`src/rtl/maj_net_eval.sv`:
```
// maj_net_eval: programmable chain of 3-input majority nodes with per-operand
// inversion, evaluated one node per clock. Single-vector mode returns the
// function value; sweep mode walks all 2^N_IN vectors and counts the ON-set.
//
// Ports:
//   clk, rst                 clock, synchronous active-high reset
//   cfg_we/cfg_addr/cfg_data node config write {inv2,sel2,inv1,sel1,inv0,sel0}
//   in_valid/in_ready        request handshake (in_vec, in_sweep)
//   out_valid/out_ready      result handshake (out_bit, out_count)
//   busy                     high whenever the FSM is not IDLE
module maj_net_eval #(
   parameter  int unsigned N_IN    = 7,
   parameter  int unsigned N_NODES = 6,
   localparam int unsigned IDX_W   = $clog2(1 + N_IN + N_NODES),
   localparam int unsigned ADDR_W  = $clog2(N_NODES),
   localparam int unsigned ENT_W   = IDX_W + 1
) (
   input  logic                 clk,
   input  logic                 rst,
   input  logic                 cfg_we,
   input  logic [ADDR_W-1:0]    cfg_addr,
   input  logic [3*ENT_W-1:0]   cfg_data,
   input  logic                 in_valid,
   output logic                 in_ready,
   input  logic [N_IN-1:0]      in_vec,
   input  logic                 in_sweep,
   output logic                 out_valid,
   input  logic                 out_ready,
   output logic                 out_bit,
   output logic [N_IN:0]        out_count,
   output logic                 busy
);

   localparam int unsigned SIG_W = 1 << IDX_W;

   typedef enum logic [1:0] {IDLE, EVAL, DONE} state_t;

   state_t               state_q, state_d;
   logic [3*ENT_W-1:0]   cfg_q [N_NODES];
   logic [N_NODES-1:0]   node_q;
   logic [ADDR_W-1:0]    idx_q;
   logic [N_IN-1:0]      vec_q;
   logic                 sweep_q;
   logic [N_IN:0]        count_q;

   logic                 accept, last_node, last_vec;
   logic [SIG_W-1:0]     sig;
   logic [3*ENT_W-1:0]   ent;
   logic [2:0]           op;
   logic                 node_c;
   logic                 in_ready_d, out_valid_d, busy_d;

   assign accept    = in_valid && in_ready && (state_q == IDLE);
   assign last_node = (idx_q == ADDR_W'(N_NODES - 1));
   assign last_vec  = !sweep_q || (&vec_q);
   assign out_count = count_q;

   // Selector space laid out as one flat vector: const0, inputs, nodes, then
   // zero padding for out-of-range codes. Nodes at or above the current index
   // are masked so stale values from the previous vector never leak in.
   always_comb begin
      sig = '0;
      sig[N_IN:1] = vec_q;
      for (int j = 0; j < N_NODES; j++) begin
         if (ADDR_W'(j) < idx_q) sig[1 + N_IN + j] = node_q[j];
      end
      ent = cfg_q[idx_q];
      for (int o = 0; o < 3; o++) begin
         op[o] = sig[ent[o*ENT_W +: IDX_W]] ^ ent[o*ENT_W + IDX_W];
      end
      node_c = (op[0] & op[1]) | (op[0] & op[2]) | (op[1] & op[2]);
   end

   // Next-state and registered-output decode
   always_comb begin
      state_d     = state_q;
      in_ready_d  = 1'b0;
      out_valid_d = 1'b0;
      busy_d      = 1'b0;
      case (state_q)
         IDLE:    if (accept) state_d = EVAL;
         EVAL:    if (last_node && last_vec) state_d = DONE;
         DONE:    if (out_ready) state_d = IDLE;
         default: state_d = IDLE;
      endcase
      in_ready_d  = (state_d == IDLE);
      out_valid_d = (state_d == DONE);
      busy_d      = (state_d != IDLE);
   end

   // State, handshake flags, configuration and datapath registers
   always_ff @(posedge clk) begin
      if (rst) begin
         state_q   <= IDLE;
         in_ready  <= 1'b0;
         out_valid <= 1'b0;
         busy      <= 1'b0;
         out_bit   <= 1'b0;
         count_q   <= '0;
         idx_q     <= '0;
         vec_q     <= '0;
         sweep_q   <= 1'b0;
         node_q    <= '0;
         for (int k = 0; k < N_NODES; k++) cfg_q[k] <= '0;
      end else begin
         state_q   <= state_d;
         in_ready  <= in_ready_d;
         out_valid <= out_valid_d;
         busy      <= busy_d;

         if (cfg_we && (state_q == IDLE) && (32'(cfg_addr) < N_NODES))
            cfg_q[cfg_addr] <= cfg_data;

         case (state_q)
            IDLE: begin
               if (accept) begin
                  vec_q   <= in_sweep ? '0 : in_vec;
                  sweep_q <= in_sweep;
                  count_q <= '0;
                  idx_q   <= '0;
               end
            end
            EVAL: begin
               node_q[idx_q] <= node_c;
               if (last_node) begin
                  out_bit <= node_c;
                  if (sweep_q) begin
                     count_q <= count_q + (N_IN + 1)'(node_c);
                     if (!(&vec_q)) begin
                        vec_q <= vec_q + N_IN'(1);
                        idx_q <= '0;
                     end
                  end
               end else begin
                  idx_q <= idx_q + ADDR_W'(1);
               end
            end
            default: ;
         endcase
      end
   end

endmodule

```
`config.mk`:
```
export PLATFORM = ihp-sg13g2
export DESIGN_NAME = maj_net_eval
export DESIGN_NICKNAME = d
export VERILOG_FILES = /design/src/rtl/maj_net_eval.sv
export SDC_FILE = /design/constraint.sdc
export NUM_CORES = 1
export LEC_CHECK = 0
export BUFFER_PORTS_ARGS = -buffer_cell sg13g2_buf_2
export CAP_MARGIN = 20
export CORE_ASPECT_RATIO = 2
export CORE_MARGIN = 17
export CORE_UTILIZATION = 50
export CTS_BUF_LIST = sg13g2_buf_2 sg13g2_buf_4 sg13g2_buf_8
export DETAILED_ROUTE_END_ITERATION = 12
export MAX_ROUTING_LAYER = Metal4
export PLACE_DENSITY = 0.76
export SYNTH_ARGS = -nofsm -noshare
export SYNTH_HDL_FRONTEND = slang
export SYNTH_SLANG_ARGS = --single-unit
```
`constraint.sdc`:
```
create_clock -name clk -period 2.2 [get_ports clk]
set_input_delay 0.22 -clock clk [delete_from_list [all_inputs] [get_ports clk]]
set_output_delay 0.22 -clock clk [all_outputs]
set_load 0.01 [all_outputs]
```
`ihp-sg13g2_excerpts/config.mk`:
```
# From ihp-sg13g2/config.mk (excerpt)
# The design's config.mk overrides what is set with ?=.
export DONT_USE_CELLS += \
sg13g2_lgcp_1 \
sg13g2_sighold \
sg13g2_slgcp_1 \
sg13g2_dfrbp_2
export CORE_MARGIN ?= 17.5
export PLACE_DENSITY ?= 0.65
export MIN_ROUTING_LAYER    ?= Metal2
export MAX_ROUTING_LAYER    ?= Metal5
```
`ihp-sg13g2_excerpts/tech.lef`:
```
# From ihp-sg13g2/lef/sg13g2_tech.lef (excerpt)
LAYER Metal1
  TYPE ROUTING ;
  DIRECTION HORIZONTAL ;
  PITCH 0.42 ;
  WIDTH 0.16 ;
END Metal1
LAYER Metal2
  TYPE ROUTING ;
  DIRECTION VERTICAL ;
  PITCH 0.48 ;
  WIDTH 0.20 ;
END Metal2
LAYER Metal3
  TYPE ROUTING ;
  DIRECTION HORIZONTAL ;
  PITCH 0.42 ;
  WIDTH 0.20 ;
END Metal3
LAYER Metal4
  TYPE ROUTING ;
  DIRECTION VERTICAL ;
  PITCH 0.48 ;
  WIDTH 0.20 ;
END Metal4
LAYER Metal5
  TYPE ROUTING ;
  DIRECTION HORIZONTAL ;
  PITCH 0.42 ;
  WIDTH 0.20 ;
END Metal5
# From ihp-sg13g2/lef/sg13g2_stdcell.lef (excerpt)
SITE CoreSite
  CLASS CORE ;
  SIZE 0.48 BY 3.78 ;
END CoreSite
```
`ihp-sg13g2_excerpts/setRC.tcl`:
```
# From ihp-sg13g2/setRC.tcl (excerpt)
# Resistance in kohm and capacitance in pF, per um of wire. Final timing uses extracted values instead.
set_layer_rc -layer Metal2 -resistance 2.53519E-03 -capacitance 1.69121E-04
set_layer_rc -layer Metal3 -resistance 1.54329E-03 -capacitance 1.82832E-04
set_layer_rc -layer Metal4 -resistance 6.31424E-04 -capacitance 1.66454E-04
set_layer_rc -layer Metal5 -resistance 6.84051E-04 -capacitance 8.57431E-05
set_wire_rc -signal -resistance 2.07259E-03 -capacitance 1.73072E-04
set_wire_rc -clock -resistance 2.48603E-03 -capacitance 1.44812E-04
```
`ihp-sg13g2_excerpts/cells.lib`:
```
/* An excerpt, not the whole library; the values are those that the flow read. It holds, for a
   selection of cell families, the type with the most instances after synthesis (run 1). Some cells
   of the worst setup path after layout (run 1) are included. Some of that path's arcs have their
   delay table, with only the index points near the path's slews and loads. The other tables are
   samples, cut to their first index points. Everything else is left out. */
/* ihp-sg13g2/lib/sg13g2_stdcell_typ_1p20V_25C.lib */
library (sg13g2_stdcell_typ_1p20V_25C) {
  delay_model : table_lookup;
  capacitive_load_unit (1,pf);
  leakage_power_unit : "1pW";
  time_unit : "1ns";
  voltage_unit : "1V";
  input_threshold_pct_fall : 50;
  input_threshold_pct_rise : 50;
  nom_temperature : 25;
  nom_voltage : 1.2;
  output_threshold_pct_fall : 50;
  output_threshold_pct_rise : 50;
  slew_lower_threshold_pct_fall : 20;
  slew_lower_threshold_pct_rise : 20;
  slew_upper_threshold_pct_fall : 80;
  slew_upper_threshold_pct_rise : 80;
  operating_conditions (sg13g2_stdcell_typ_1p20V_25C) {
    process : 1;
    temperature : 25;
    voltage : 1.2;
  }
  lu_table_template (TIMING_DELAY_7x7ds1) {
    variable_1 : input_net_transition;
    variable_2 : total_output_net_capacitance;
  }
  power_lut_template (passive_POWER_7x1ds1) {
    variable_1 : input_transition_time;
  }
  cell (sg13g2_a21oi_2) {
    area : 14.5152;
    pin (Y) {
      direction : "output";
      function : "!((A1*A2)+B1)";
      timing () {
        related_pin : "A2";
        timing_sense : negative_unate;
        timing_type : combinational;
        cell_fall (TIMING_DELAY_7x7ds1) {
          index_1 ("0.174, 0.3294");
          index_2 ("0.001, 0.0468");
          values ( \
            "0.0866366, 0.20758", \
            "0.11129, 0.26087" \
          );
        }
      }
    }
    pin (A1) {
      direction : "input";
      capacitance : 0.00581304;
    }
    pin (A2) {
      direction : "input";
      capacitance : 0.00608028;
    }
    pin (B1) {
      direction : "input";
      capacitance : 0.00564011;
    }
  }
  cell (sg13g2_dfrbpq_1) {
    area : 48.9888;
    cell_leakage_power : 510.516;
    pin (Q) {
      direction : "output";
      function : "IQ";
    }
    pin (CLK) {
      direction : "input";
      capacitance : 0.00276968;
      internal_power () {
        rise_power (passive_POWER_7x1ds1) {
          index_1 ("0.0186, 0.0966, 0.174");
          values ( \
            "0.0110468, 0.0106605, 0.0106869" \
          );
        }
      }
    }
    pin (D) {
      direction : "input";
      capacitance : 0.00141962;
    }
    pin (RESET_B) {
      direction : "input";
      capacitance : 0.00508666;
    }
    ff (IQ,IQN) {
      clear : "RESET_B'";
      clocked_on : "CLK";
      next_state : "D";
    }
  }
  cell (sg13g2_dfrbpq_2) {
    area : 50.8032;
    pin (Q) {
      direction : "output";
      function : "IQ";
      timing () {
        related_pin : "CLK";
        timing_sense : non_unate;
        timing_type : rising_edge;
        cell_fall (TIMING_DELAY_7x7ds1) {
          index_1 ("0.0186, 0.0966");
          index_2 ("0.001, 0.0468");
          values ( \
            "0.166796, 0.229169", \
            "0.204373, 0.266674" \
          );
        }
      }
    }
    pin (CLK) {
      direction : "input";
      capacitance : 0.00277906;
    }
    pin (D) {
      direction : "input";
      capacitance : 0.00142328;
    }
    pin (RESET_B) {
      direction : "input";
      capacitance : 0.00513072;
    }
    ff (IQ,IQN) {
      clear : "RESET_B'";
      clocked_on : "CLK";
      next_state : "D";
    }
  }
  cell (sg13g2_mux2_1) {
    area : 18.144;
    cell_leakage_power : 246.339;
    pin (X) {
      direction : "output";
      function : "(!S*A0)+(S*A1)";
    }
    pin (A0) {
      direction : "input";
      capacitance : 0.00278055;
    }
    pin (A1) {
      direction : "input";
      capacitance : 0.00288461;
    }
    pin (S) {
      direction : "input";
      capacitance : 0.00505031;
    }
  }
  cell (sg13g2_nand2_1) {
    area : 7.2576;
    cell_leakage_power : 81.2456;
    pin (Y) {
      direction : "output";
      function : "!(A*B)";
    }
    pin (A) {
      direction : "input";
      capacitance : 0.00288593;
    }
    pin (B) {
      direction : "input";
      capacitance : 0.00297812;
    }
  }
  cell (sg13g2_nand4_1) {
    area : 10.8864;
    pin (Y) {
      direction : "output";
      function : "!(A*B*C*D)";
      timing () {
        related_pin : "B";
        timing_sense : negative_unate;
        timing_type : combinational;
        cell_fall (TIMING_DELAY_7x7ds1) {
          index_1 ("0.0186, 0.0966, 0.174");
          index_2 ("0.001, 0.0234");
          values ( \
            "0.0712232, 0.249198", \
            "0.0971045, 0.281225", \
            "0.115536, 0.311595" \
          );
        }
      }
    }
    pin (A) {
      direction : "input";
      capacitance : 0.00287103;
    }
    pin (B) {
      direction : "input";
      capacitance : 0.00301034;
    }
    pin (C) {
      direction : "input";
      capacitance : 0.00302907;
    }
    pin (D) {
      direction : "input";
      capacitance : 0.00299934;
    }
  }
  cell (sg13g2_nor2b_1) {
    area : 9.072;
    cell_leakage_power : 130.258;
    pin (Y) {
      direction : "output";
      function : "!(A+!B_N)";
    }
    pin (A) {
      direction : "input";
      capacitance : 0.00292348;
    }
    pin (B_N) {
      direction : "input";
      capacitance : 0.00226593;
    }
  }
  cell (sg13g2_o21ai_1) {
    area : 9.072;
    cell_leakage_power : 126.64;
    pin (Y) {
      direction : "output";
      function : "!((A1+A2)*B1)";
    }
    pin (A1) {
      direction : "input";
      capacitance : 0.00337155;
    }
    pin (A2) {
      direction : "input";
      capacitance : 0.0033406;
    }
    pin (B1) {
      direction : "input";
      capacitance : 0.00320963;
    }
  }
  cell (sg13g2_xnor2_1) {
    area : 14.5152;
    pin (Y) {
      direction : "output";
      function : "!(A^B)";
      timing () {
        related_pin : "B";
        timing_sense : non_unate;
        timing_type : combinational;
        cell_rise (TIMING_DELAY_7x7ds1) {
          index_1 ("0.0966, 0.174, 0.3294");
          index_2 ("0.001, 0.0234");
          values ( \
            "0.0754391, 0.216223", \
            "0.0931871, 0.250497", \
            "0.117208, 0.310498" \
          );
        }
      }
    }
    pin (A) {
      direction : "input";
      capacitance : 0.00562179;
    }
    pin (B) {
      direction : "input";
      capacitance : 0.00508831;
    }
  }
}
```
# Use of the excerpt's cells after synthesis (run 1)
[synth_cells_by_type]
columns = ["cell_type", "n", "area_um2"]
rows = [
  ["dfrbpq_1", 122, 5976.6],
  ["nand2_1", 83, 602.4],
  ["o21ai_1", 78, 707.6],
  ["mux2_1", 77, 1397.1],
  ["nor2b_1", 46, 417.3],
  ["nand4_1", 3, 32.7],
  ["xnor2_1", 2, 29.0],
  ["a21oi_2", 1, 14.5],
  ["types not in the excerpt (26)", 350, 3579.2],
  ["all cells", 762, 12756.4],
]

# Cell delays on the worst setup path of the routed design (run 1)
# Loads are pin plus wire capacitance. Wire resistance can move a delay away from a plain table lookup.
[layout_path_start]
kind = "register to register"
launch_clk_at_ns = 0.2956
[layout_path_arcs]
columns = ["cell_type", "pins", "edges", "input_wire_delay_ns", "in_slew_ns", "load_cap_pF", "cell_delay_ns", "t_out_ns"]
rows = [
  ["dfrbpq_2", "CLK to Q", "rise to fall", 0.0000, 0.0253, 0.0245, 0.2018, 0.4975],
  ["buf_8", "A to X", "fall to fall", 0.0002, 0.0500, 0.0523, 0.0955, 0.5932],
  ["buf_8", "A to X", "fall to fall", 0.0017, 0.0349, 0.0272, 0.0800, 0.6749],
  ["mux2_1", "S to X", "fall to rise", 0.0001, 0.0257, 0.0150, 0.1617, 0.8367],
  ["a21oi_2", "A1 to Y", "rise to fall", 0.0003, 0.0764, 0.0039, 0.0633, 0.9003],
  ["or3_1", "A to X", "fall to fall", 0.0000, 0.0413, 0.0222, 0.2113, 1.1116],
  ["mux2_1", "S to X", "fall to rise", 0.0005, 0.0953, 0.0078, 0.1694, 1.2815],
  ["a22oi_1", "A2 to Y", "rise to fall", 0.0001, 0.0515, 0.0048, 0.0777, 1.3594],
  ["a221oi_1", "A1 to Y", "fall to rise", 0.0000, 0.0579, 0.0071, 0.1758, 1.5352],
  ["xnor2_1", "B to Y", "rise to rise", 0.0000, 0.1532, 0.0168, 0.1958, 1.7311],
  ["a21oi_2", "A2 to Y", "rise to fall", 0.0002, 0.1773, 0.0269, 0.1555, 1.8868],
  ["nor2_2", "A to Y", "fall to rise", 0.0004, 0.1088, 0.0234, 0.1404, 2.0276],
  ["buf_2", "A to X", "rise to rise", 0.0004, 0.1196, 0.0098, 0.1145, 2.1425],
  ["nand4_1", "B to Y", "rise to fall", 0.0001, 0.0351, 0.0090, 0.1409, 2.2834],
  ["nand3_1", "B to Y", "fall to rise", 0.0002, 0.1403, 0.0045, 0.0796, 2.3632],
]
[layout_path_end]
arrival_time_ns = 2.3632
required_time_ns = 2.3708
setup_slack_ns = 0.0076

==> impl_metrics.py, run 1 <==
metrics = {
    "run_status": {
        "status": "complete, but fails checks",
        "violations": "fanout limit",
    },
    "final_layout": {
        "layout.nets": 1065,
        "postLayoutCoreUtil_pct": 62.6,
        "design_area_sq_um": 15700,
        "n_antenna_cell": 0,
        "syn_to_final_growth_pct": 22.9,
        "stdcell_count": 1038,
        "drive_above_1_share_pct": 12.7,
    },
    "synthesis": {
        "yosysMostFrequentCell": "dfrbpq_1",
        "yosysSeqAreaShare_pct": 46.9,
        "synth_ff_type": "dfrbpq_1",
        "syn_area_per_cell_sq_um": 16.7,
        "ys.warnings.count": 3,
        "yosys-top-cells-count": "dfrbpq_1, nand2_1, o21ai_1",
        "syn_area_sq_um": 12800,
        "synth_cell_types": 34,
        "synthTopCellsByArea": "dfrbpq_1, mux2_1, o21ai_1",
        "synth_cells": 762,
        "synth_top_area_cell": "dfrbpq_1",
        "synth-seq-cells": 122,
        "synth_top_area_share_pct": 46.9,
    },
    "sta": {
        "fanout_violations": 1,
        "post-route-period-util_pct": 99.7,
        "period_needed_ns": 2.19,
        "setup_viol": 0,
        "rsz0062_at_grt": "true",
        "slew_violations": 0,
        "hold_viol_final": 0,
        "setup_tns_ns": 0,
        "fmax_mhz": 456,
        "fin_hold_ws_ns": 0.115,
        "skew_ns": 0.0123,
        "worst_pin_slew_ns": 0.368,
        "final_critical_path_setup_slack_ns": 0.00758,
        "slew_headroom_pct": 85.3,
    },
    "grt": {
        "grt_pass1_wl_um": 40400,
        "antenna_found_initial": 0,
        "grt_pass1_vias": 6088,
        "gr-total-overflow": 0,
        "grt_busiest_layer": "Metal2",
        "grt_max_degree": 17,
        "grt_util_metal2_pct": 26.5,
        "metal3_usage_pct": 11.8,
        "gr-usage-all-layers_pct": 12.9,
        "gr-usage-metal4_pct": 0.588,
    },
    "drt": {
        "via_per_inst": 6.05,
        "drt-total-wl_um": 26000,
        "wl_per_cell_um": 25.1,
        "dr.pass1.iters": 4,
        "drtAntennaViolNets": 0,
        "vias": 6281,
        "drc": 0,
        "first_iter_violations": 499,
    },
    "die": {
        "chipWidth_um": 147,
        "num_rows": 59,
        "nWellTaps": 0,
        "start_util_pct": 50.9,
        "core-area_sq_um": 25000,
        "die_area_sq_um": 38200,
        "io_pins": 43,
        "die_h_um": 260,
    },
    "worst_setup_path": {
        "slowest_delay_ns": 0.21,
        "slowest_stage": "or3_1",
        "critPathKind": "register to register",
        "worstSetupEndpointType": "register",
        "path_cells": "buf_8 -> buf_8 -> mux2_1 -> a21oi_2 -> or3_1 -> mux2_1 -> a22oi_1 -> a221oi_1 -> xnor2_1 -> a21oi_2 -> nor2_2 -> buf_2 -> nand4_1 -> nand3_1",
        "crit_arrival_ns": 2.36,
        "crit_fanout": 8,
        "cp-start-kind": "register",
        "r2r_cells": 14,
        "crit_buf_inv": 3,
        "critPathTopFamily": "simple AND/OR/NAND/NOR gates",
        "r2r_end": "out_count[2]",
        "r2r_slack_ns": 0.008,
        "worstPathRequired_ns": 2.37,
    },
    "min_path": {
        "hold_path_class": "primary input to register",
        "min_to": "cfg_q[3][2]",
        "holdPathStages": 3,
        "hold_start": "cfg_data[2]",
    },
    "power_and_ir_drop": {
        "power.density_nw_per_um2": 372,
        "p_total_mw": 5.84,
        "p_leak_nw": 665,
        "peakVddDrop_mv": 5.94,
    },
    "placement": {
        "dp.cells": 961,
        "dp_worst_setup_slack_ns": -0.136,
        "place_area_sq_um": 14200,
        "place_hpwl_um": 19700,
        "io_buffers": 42,
        "gp_congestion": 0.593,
    },
    "clock_tree": {
        "clk_path_buf_depth": 3,
        "clk_pin_slew_worst_paths_ns": 0.03,
        "insertion_delay_ns": 0.30,
        "cts-root-buf": "buf_8",
        "cts-htree-levels": 5,
        "cts_tree": "built",
        "cts_buffers": 49,
        "cts.sink_count": 122,
    },
    "run": {
        "max_cap_viol_count": 0,
    },
}
metal layers:
| layer | up-vias | routed length (um) |
|---|---|---|
| Metal5 | - | 0 |
| Metal4 | 0 | 1910 |
| Metal2 | 2847 | 14700 |
| Metal3 | 234 | 9380 |
| Metal1 | 3200 | - |
report_power, final:
part | total (mW) | switching [mW] | internal, mW
clock | 2.42 | 0.783 | 1.63
sequential | 3.11 | 0.0321 | 3.08
combinational | 0.312 | 0.170 | 0.141
cell families after synthesis:
family,synth area share [%]
compound gates,13.1
xor+xnor,0.341
buf+inv,5.09
flops,46.9
mux,13.6
other cells,0.0569
simple gates,20.9
worst min-delay path, stage by stage:
cell,delay (ns)
buf_2,0.08
nand2_1,0.04
o21ai_1,0.04
flip-flops by register name, indices dropped and copies added, names as in the netlist, named ones only:
| signal | count |
|---|---|
| cfg_q | 90 |
| out_count | 8 |
| vec_q | 7 |
| node_q | 5 |
| idx_q | 3 |
| busy | 1 |
| in_ready | 1 |
| out_bit | 1 |
| out_valid | 1 |
| state_q | 1 |
| sweep_q | 1 |
cell usage in the layout (no fill, tap or decap), drive strengths merged, types with 4 or more instances in the layout:
cell / n
inv: 31
nor2b: 46
a221oi: 16
or2: 4
nor2: 44
a22oi: 17
nand2: 86
a21o: 14
tiehi: 122
nor3: 18
and2: 8
o21ai: 78
nand3b: 21
nand3: 28
a21oi: 40
mux4: 9
buf: 203
mux2: 77
nand2b: 39
dfrbpq: 122
cell type report:
| class | count | area, sq um |
|---|---|---|
| tie cells | 122 | 885 |
| fillers | 1323 | 9370 |
| multi-input cells | 560 | 6180 |
| clock inverters | 6 | 32.7 |
| clock buffers | 49 | 1160 |
| flip-flops and latches | 122 | 5980 |
| inverters | 25 | 136 |
| repair buffers | 154 | 1320 |
repair_timing:
| item | 4_1_cts | 5_1_grt |
|---|---|---|
| cloned | 0 | 0 |
| setup endpoints to repair | 12 | 14 |
| pin swaps | 5 | 16 |
| gates resized for setup | 3 | 25 |
| setup buffers | 5 | 20 |
| hold buffers | 0 | 0 |
worst max-delay path by stage:
stage	startpoint	endpoint	slack, ns	cells after the start
2_1_floorplan	register	out_count[4]	0.13	12
3_3_place_gp	register	out_count[5]	-0.09	14
3_5_place_dp	register	out_count[5]	-0.14	14
4_1_cts	register	out_count[4]	0.002	13
5_1_grt	register	out_count[2]	-0.14	14
6_report	register	out_count[2]	0.008	14
No activity file was read; power rests on OpenSTA's default activity.
==> run 2: changes to the inputs <==
Settings changed: CORE_ASPECT_RATIO 2 to 1.4.
==> impl_metrics.py, run 2 (synthesis results as in run 1) <==
metrics = {
    "power_and_ir_drop": {
        "p_leak_nw": 666,
        "peakVddDrop_mv": 4.89,
        "power.density_nw_per_um2": 375,
    },
    "die": {
        "io_pins": 43,
        "die_h_um": 223,
        "start_util_pct": 51.2,
        "num_rows": 49,
        "die_area_sq_um": 37700,
        "nWellTaps": 0,
        "core-area_sq_um": 24900,
        "chipWidth_um": 169,
    },
    "clock_tree": {
        "clk_path_buf_depth": 3,
        "cts-root-buf": "buf_8",
        "cts-htree-levels": 5,
        "clk_pin_slew_worst_paths_ns": 0.02,
        "holdBufCountCts": 0,
        "cts_buffers": 49,
        "insertion_delay_ns": 0.31,
        "cts.sink_count": 122,
        "cts_tree": "built",
    },
    "drt": {
        "first_iter_violations": 399,
        "wl_metal3_um": 9880,
        "metal4WireLength_um": 1310,
        "metal2Wirelength_um": 14300,
        "vias": 6182,
        "drt-total-wl_um": 25500,
        "drtAntennaViolNets": 0,
        "dr.max_layer_used": "Metal4",
        "via_per_inst": 6.03,
        "dr.pass1.iters": 4,
        "drc": 0,
        "wl_per_cell_um": 24.8,
    },
    "final_layout": {
        "layout_common_cells": "tiehi, dfrbpq_1, nand2_1",
        "syn_to_final_growth_pct": 22.4,
        "largest_reg_flops": 90,
        "final_common_cell": "tiehi",
        "regMostFlops": "cfg_q",
        "drive_above_1_share_pct": 13.1,
        "layout.nets": 1053,
        "nFillCells": 1282,
        "n_antenna_cell": 0,
    },
    "worst_setup_path": {
        "worstPathRequired_ns": 2.38,
        "crit_arrival_ns": 2.38,
        "cp-start-kind": "register",
        "crit_fanout": 8,
        "critPathKind": "register to register",
        "r2r_slack_ns": 0.003,
        "r2r_cells": 13,
        "r2r_end": "out_count[4]",
        "worstSetupEndpointType": "register",
    },
    "sta": {
        "fanout_violations": 1,
        "final_critical_path_setup_slack_ns": 0.00327,
        "rsz0062_at_grt": "true",
        "slew_violations": 0,
        "slew_headroom_pct": 83.8,
        "period_needed_ns": 2.20,
        "skew_ns": 0.0115,
        "fmax_mhz": 455,
        "setup_viol": 0,
        "fin_hold_ws_ns": 0.108,
        "hold_viol_final": 0,
        "post-route-period-util_pct": 99.9,
        "worst_pin_slew_ns": 0.406,
    },
    "grt": {
        "grt_pass1_vias": 6197,
        "antenna_found_initial": 0,
        "grt_max_degree": 17,
        "grt_pass1_wl_um": 39500,
        "gr-total-overflow": 0,
        "gr-usage-all-layers_pct": 12.8,
    },
    "run": {
        "max_cap_viol_count": 0,
    },
    "run_status": {
        "status": "complete, but fails checks",
        "violations": "fanout limit",
    },
    "min_path": {
        "hold_start": "in_vec[0]",
        "hold_path_class": "primary input to register",
        "min_to": "vec_q[0]",
        "holdPathStages": 3,
    },
    "placement": {
        "io_buffers": 42,
        "place_hpwl_um": 19100,
        "dp_worst_setup_slack_ns": -0.0906,
        "gp_congestion": 0.599,
    },
}
[run 2: cell types whose count changed in the layout (fill, tap and decap cells not counted), moves of 2 or more]
cell / before / now
buf_1: 90 / 76
buf_2: 54 / 57
buf_4: 7 / 4
buf_8: 52 / 54
[run 2: cell type report]
cell class / instances / area, sq um / share of cell area [%]
timing repair buffer: 142 / 1240 / 7.97
clock inverter: 6 / 32.7 / 0.209
tie: 122 / 885 / 5.67
clock buffer: 49 / 1160 / 7.40
sequential: 122 / 5980 / 38.3
multi-input combinational: 560 / 6170 / 39.6
inverter: 25 / 138 / 0.883
[run 2: through the flow]
stage | setup TNS [ns] | power, mW | instances | util (%) | area, sq um
2_1_floorplan | 0 | 3.34 | 883 | - | 13600
3_3_place_gp | -0.00208 | 3.42 | 955 | 56.9 | 14200
3_5_place_dp | -0.165 | 3.42 | 955 | 56.9 | 14200
4_1_cts | 0 | 5.84 | 1015 | 61.9 | 15400
5_1_grt | -0.855 | 6.00 | 1026 | 62.7 | 15600
6_report | 0 | 5.85 | 1026 | 62.7 | 15600
[run 2: worst max path at each step]
stage | from | to | slack [ns] | cells past startpoint
after floorplan | register | out_count[4] | 0.13 | 12
after global placement | register | out_count[4] | -0.002 | 13
after detailed placement | register | out_count[4] | -0.09 | 13
after CTS | register | node_q[4] | 0.02 | 14
after global routing | register | out_count[5] | -0.10 | 15
final | register | out_count[4] | 0.003 | 13
[run 2: worst max-delay path, cell delays in order (launching register included)]
cell	delay, ns
dfrbpq_2	0.24
mux2_1	0.20
and3_1	0.10
a221oi_1	0.16
mux2_1	0.21
a21o_1	0.11
a221oi_1	0.20
xor2_1	0.14
buf_2	0.11
a21oi_2	0.09
buf_1	0.10
nor3_2	0.12
mux2_1	0.19
a21o_1	0.10
[run 2: layer usage]
| layer | up-vias | GRT usage [%] |
|---|---|---|
| Metal1 | 3177 | - |
| Metal2 | 2817 | 24.9 |
| Metal3 | 188 | 12.9 |
| Metal4 | 0 | 0.489 |
| Metal5 | - | - |
[run 2: report_power, final]
group	total (mW)	internal [mW]	switching (mW)
combinational	0.308	0.142	0.166
clock	2.43	1.63	0.794
sequential	3.11	3.08	0.0325
[run 2: timing repair]
| item | in CTS | in global routing |
|---|---|---|
| pin swaps | 8 | 19 |
| setup buffers | 5 | 11 |
| endpoints found under the setup margin | 9 | 14 |
| resized for setup | 7 | 23 |
==> run 3: changes to the inputs <==
Clock period 2.2 ns to 1.85 ns, I/O delays scaled along.
==> impl_metrics.py, run 3 (synthesis results as in run 1) <==
metrics = {
    "run_status": {
        "status": "complete, but fails checks",
        "violations": "fanout limit, setup timing",
    },
    "power_and_ir_drop": {
        "peakVddDrop_mv": 4.57,
        "internal_power_mw": 5.79,
        "clock_power_share_pct": 41.2,
        "pwr-share-comb_pct": 5.7,
        "p_leak_nw": 643,
        "p_sw_mw": 1.16,
        "p_total_mw": 6.95,
        "power.density_nw_per_um2": 427,
        "swShare_pct": 16.7,
        "seqPwrFrac_pct": 53.1,
    },
    "placement": {
        "dp_worst_setup_slack_ns": -0.372,
        "gp_congestion": 0.634,
        "dp.cells": 1033,
        "place_hpwl_um": 19600,
        "io_buffers": 42,
        "place_area_sq_um": 14800,
    },
    "worst_setup_path": {
        "r2r_cells": 16,
        "worstSetupEndpointType": "register",
        "slowest_stage": "dfrbpq_2",
        "slowest_delay_ns": 0.20,
        "critPathKind": "register to register",
        "crit_arrival_ns": 2.33,
        "worstPathRequired_ns": 2.02,
        "r2r_end": "out_count[3]",
        "cp-start-kind": "register",
        "r2r_slack_ns": -0.31,
        "path_cells": "buf_8 -> mux2_1 -> a22oi_1 -> buf_2 -> a21o_1 -> a21oi_1 -> mux2_1 -> a221oi_1 -> xor2_1 -> buf_2 -> o21ai_1 -> buf_2 -> nor2_2 -> buf_1 -> nand4_1 -> o21ai_1",
        "cpMostUsedCell": "buf_2",
        "cp-endpoint": "out_count[3]",
        "crit_fanout": 8,
    },
    "sta": {
        "post-route-period-util_pct": 117,
        "slew_violations": 0,
        "fin_hold_ws_ns": 0.0749,
        "period_needed_ns": 2.16,
        "rsz0062_at_grt": "true",
        "setup_tns_ns": -3.61,
        "setup_viol": 14,
        "fanout_violations": 1,
        "slew_headroom_pct": 83.7,
        "fmax_mhz": 462,
        "final_critical_path_setup_slack_ns": -0.314,
        "skew_ns": 0.00691,
        "hold_viol_final": 0,
        "worst_pin_slew_ns": 0.410,
    },
    "final_layout": {
        "regMostFlops": "cfg_q",
        "multiInputGateArea_sq_um": 6210,
        "layout_common_cells": "buf_1, tiehi, dfrbpq_1",
        "n_antenna_cell": 0,
        "regArea_sq_um": 5980,
        "final_common_cell": "buf_1",
        "largest_reg_flops": 90,
        "nFillCells": 1225,
        "stdcell_count": 1100,
        "design_area_sq_um": 16300,
        "postLayoutCoreUtil_pct": 65.3,
        "drive_above_1_share_pct": 13.6,
        "layout.nets": 1127,
        "syn_to_final_growth_pct": 27.4,
    },
    "min_path": {
        "hold_path_class": "primary input to register",
        "holdPathStages": 3,
    },
    "grt": {
        "antenna_found_initial": 0,
        "grt_pass1_vias": 6372,
        "gr-usage-all-layers_pct": 13.0,
        "grt_max_degree": 17,
        "gr-total-overflow": 0,
        "grt_pass1_wl_um": 40500,
    },
    "clock_tree": {
        "cts_buffers": 49,
        "holdBufCountCts": 0,
        "cts-root-buf": "buf_8",
        "cts-htree-levels": 5,
        "clk_path_buf_depth": 3,
        "cts.sink_count": 122,
        "cts_tree": "built",
        "clk_pin_slew_worst_paths_ns": 0.02,
        "insertion_delay_ns": 0.30,
    },
    "die": {
        "io_pins": 43,
        "nWellTaps": 0,
        "start_util_pct": 51.2,
        "core-area_sq_um": 24900,
        "die_area_sq_um": 37700,
        "chipWidth_um": 169,
        "die_h_um": 223,
        "num_rows": 49,
    },
    "drt": {
        "first_iter_violations": 365,
        "wl_per_cell_um": 23.3,
        "dr.pass1.iters": 5,
        "drtAntennaViolNets": 0,
        "vias": 6375,
        "drc": 0,
        "drt-total-wl_um": 25600,
        "via_per_inst": 5.80,
    },
    "run": {
        "max_cap_viol_count": 0,
    },
}
run 3: cell count changes in the layout (fill, tap and decap cells not counted), sizes merged:
cell and delta:
buf +74
run 3: routing by layer:
metal	up-vias	GRT usage [%]	wire, um
Metal5	-	-	0
Metal4	0	0.562	1270
Metal3	181	13.0	10100
Metal2	2874	25.6	14200
Metal1	3320	-	-
run 3: power groups by stage:
stage | clock (mW) | combinational [mW] | sequential, mW
global placement | 0 | 0.370 | 3.72
finish | 2.86 | 0.393 | 3.69
CTS | 2.88 | 0.382 | 3.69
detailed placement | 0 | 0.375 | 3.72
global route | 3.01 | 0.430 | 3.70
floorplan | 0 | 0.261 | 3.71
run 3: worst min-delay path by stage:
stage / endpoint / slack [ns] / from
2_1_floorplan: cfg_q[5][4] / 0.26 / cfg_q[5][4]
3_3_place_gp: cfg_q[5][8] / 0.27 / cfg_q[5][8]
3_5_place_dp: cfg_q[5][0] / 0.28 / cfg_q[5][0]
4_1_cts: sweep_q / 0.06 / in_sweep
5_1_grt: vec_q[0] / 0.05 / in_vec[0]
6_report: vec_q[0] / 0.07 / in_vec[0]
run 3: critical path, delay by kind of cell (launching register included):
family | cells | cell delay (ns)
flip-flops | 1 | 0.20
multiplexers | 2 | 0.30
AND/OR/NAND/NOR | 2 | 0.23
buffers and inverters | 5 | 0.55
XOR/XNOR | 1 | 0.15
AO/OA/AOI/OAI | 6 | 0.62
run 3: what timing repair did:
| item | CTS | global route |
|---|---|---|
| endpoints found under the hold margin | 0 | 0 |
| pin swaps | 20 | 19 |
| gates resized for setup | 17 | 18 |
| setup buffers | 9 | 7 |
| endpoints found under the setup margin | 14 | 14 |
run 3: area by class of cell:
| cell class | instances | share of cell area (%) |
|---|---|---|
| multi-input cells | 560 | 38.2 |
| tie cells | 122 | 5.45 |
| clock inverters | 6 | 0.201 |
| flip-flops and latches | 122 | 36.8 |
| inverters | 25 | 0.837 |
| clock buffers | 49 | 7.11 |
| repair buffers | 216 | 11.4 |
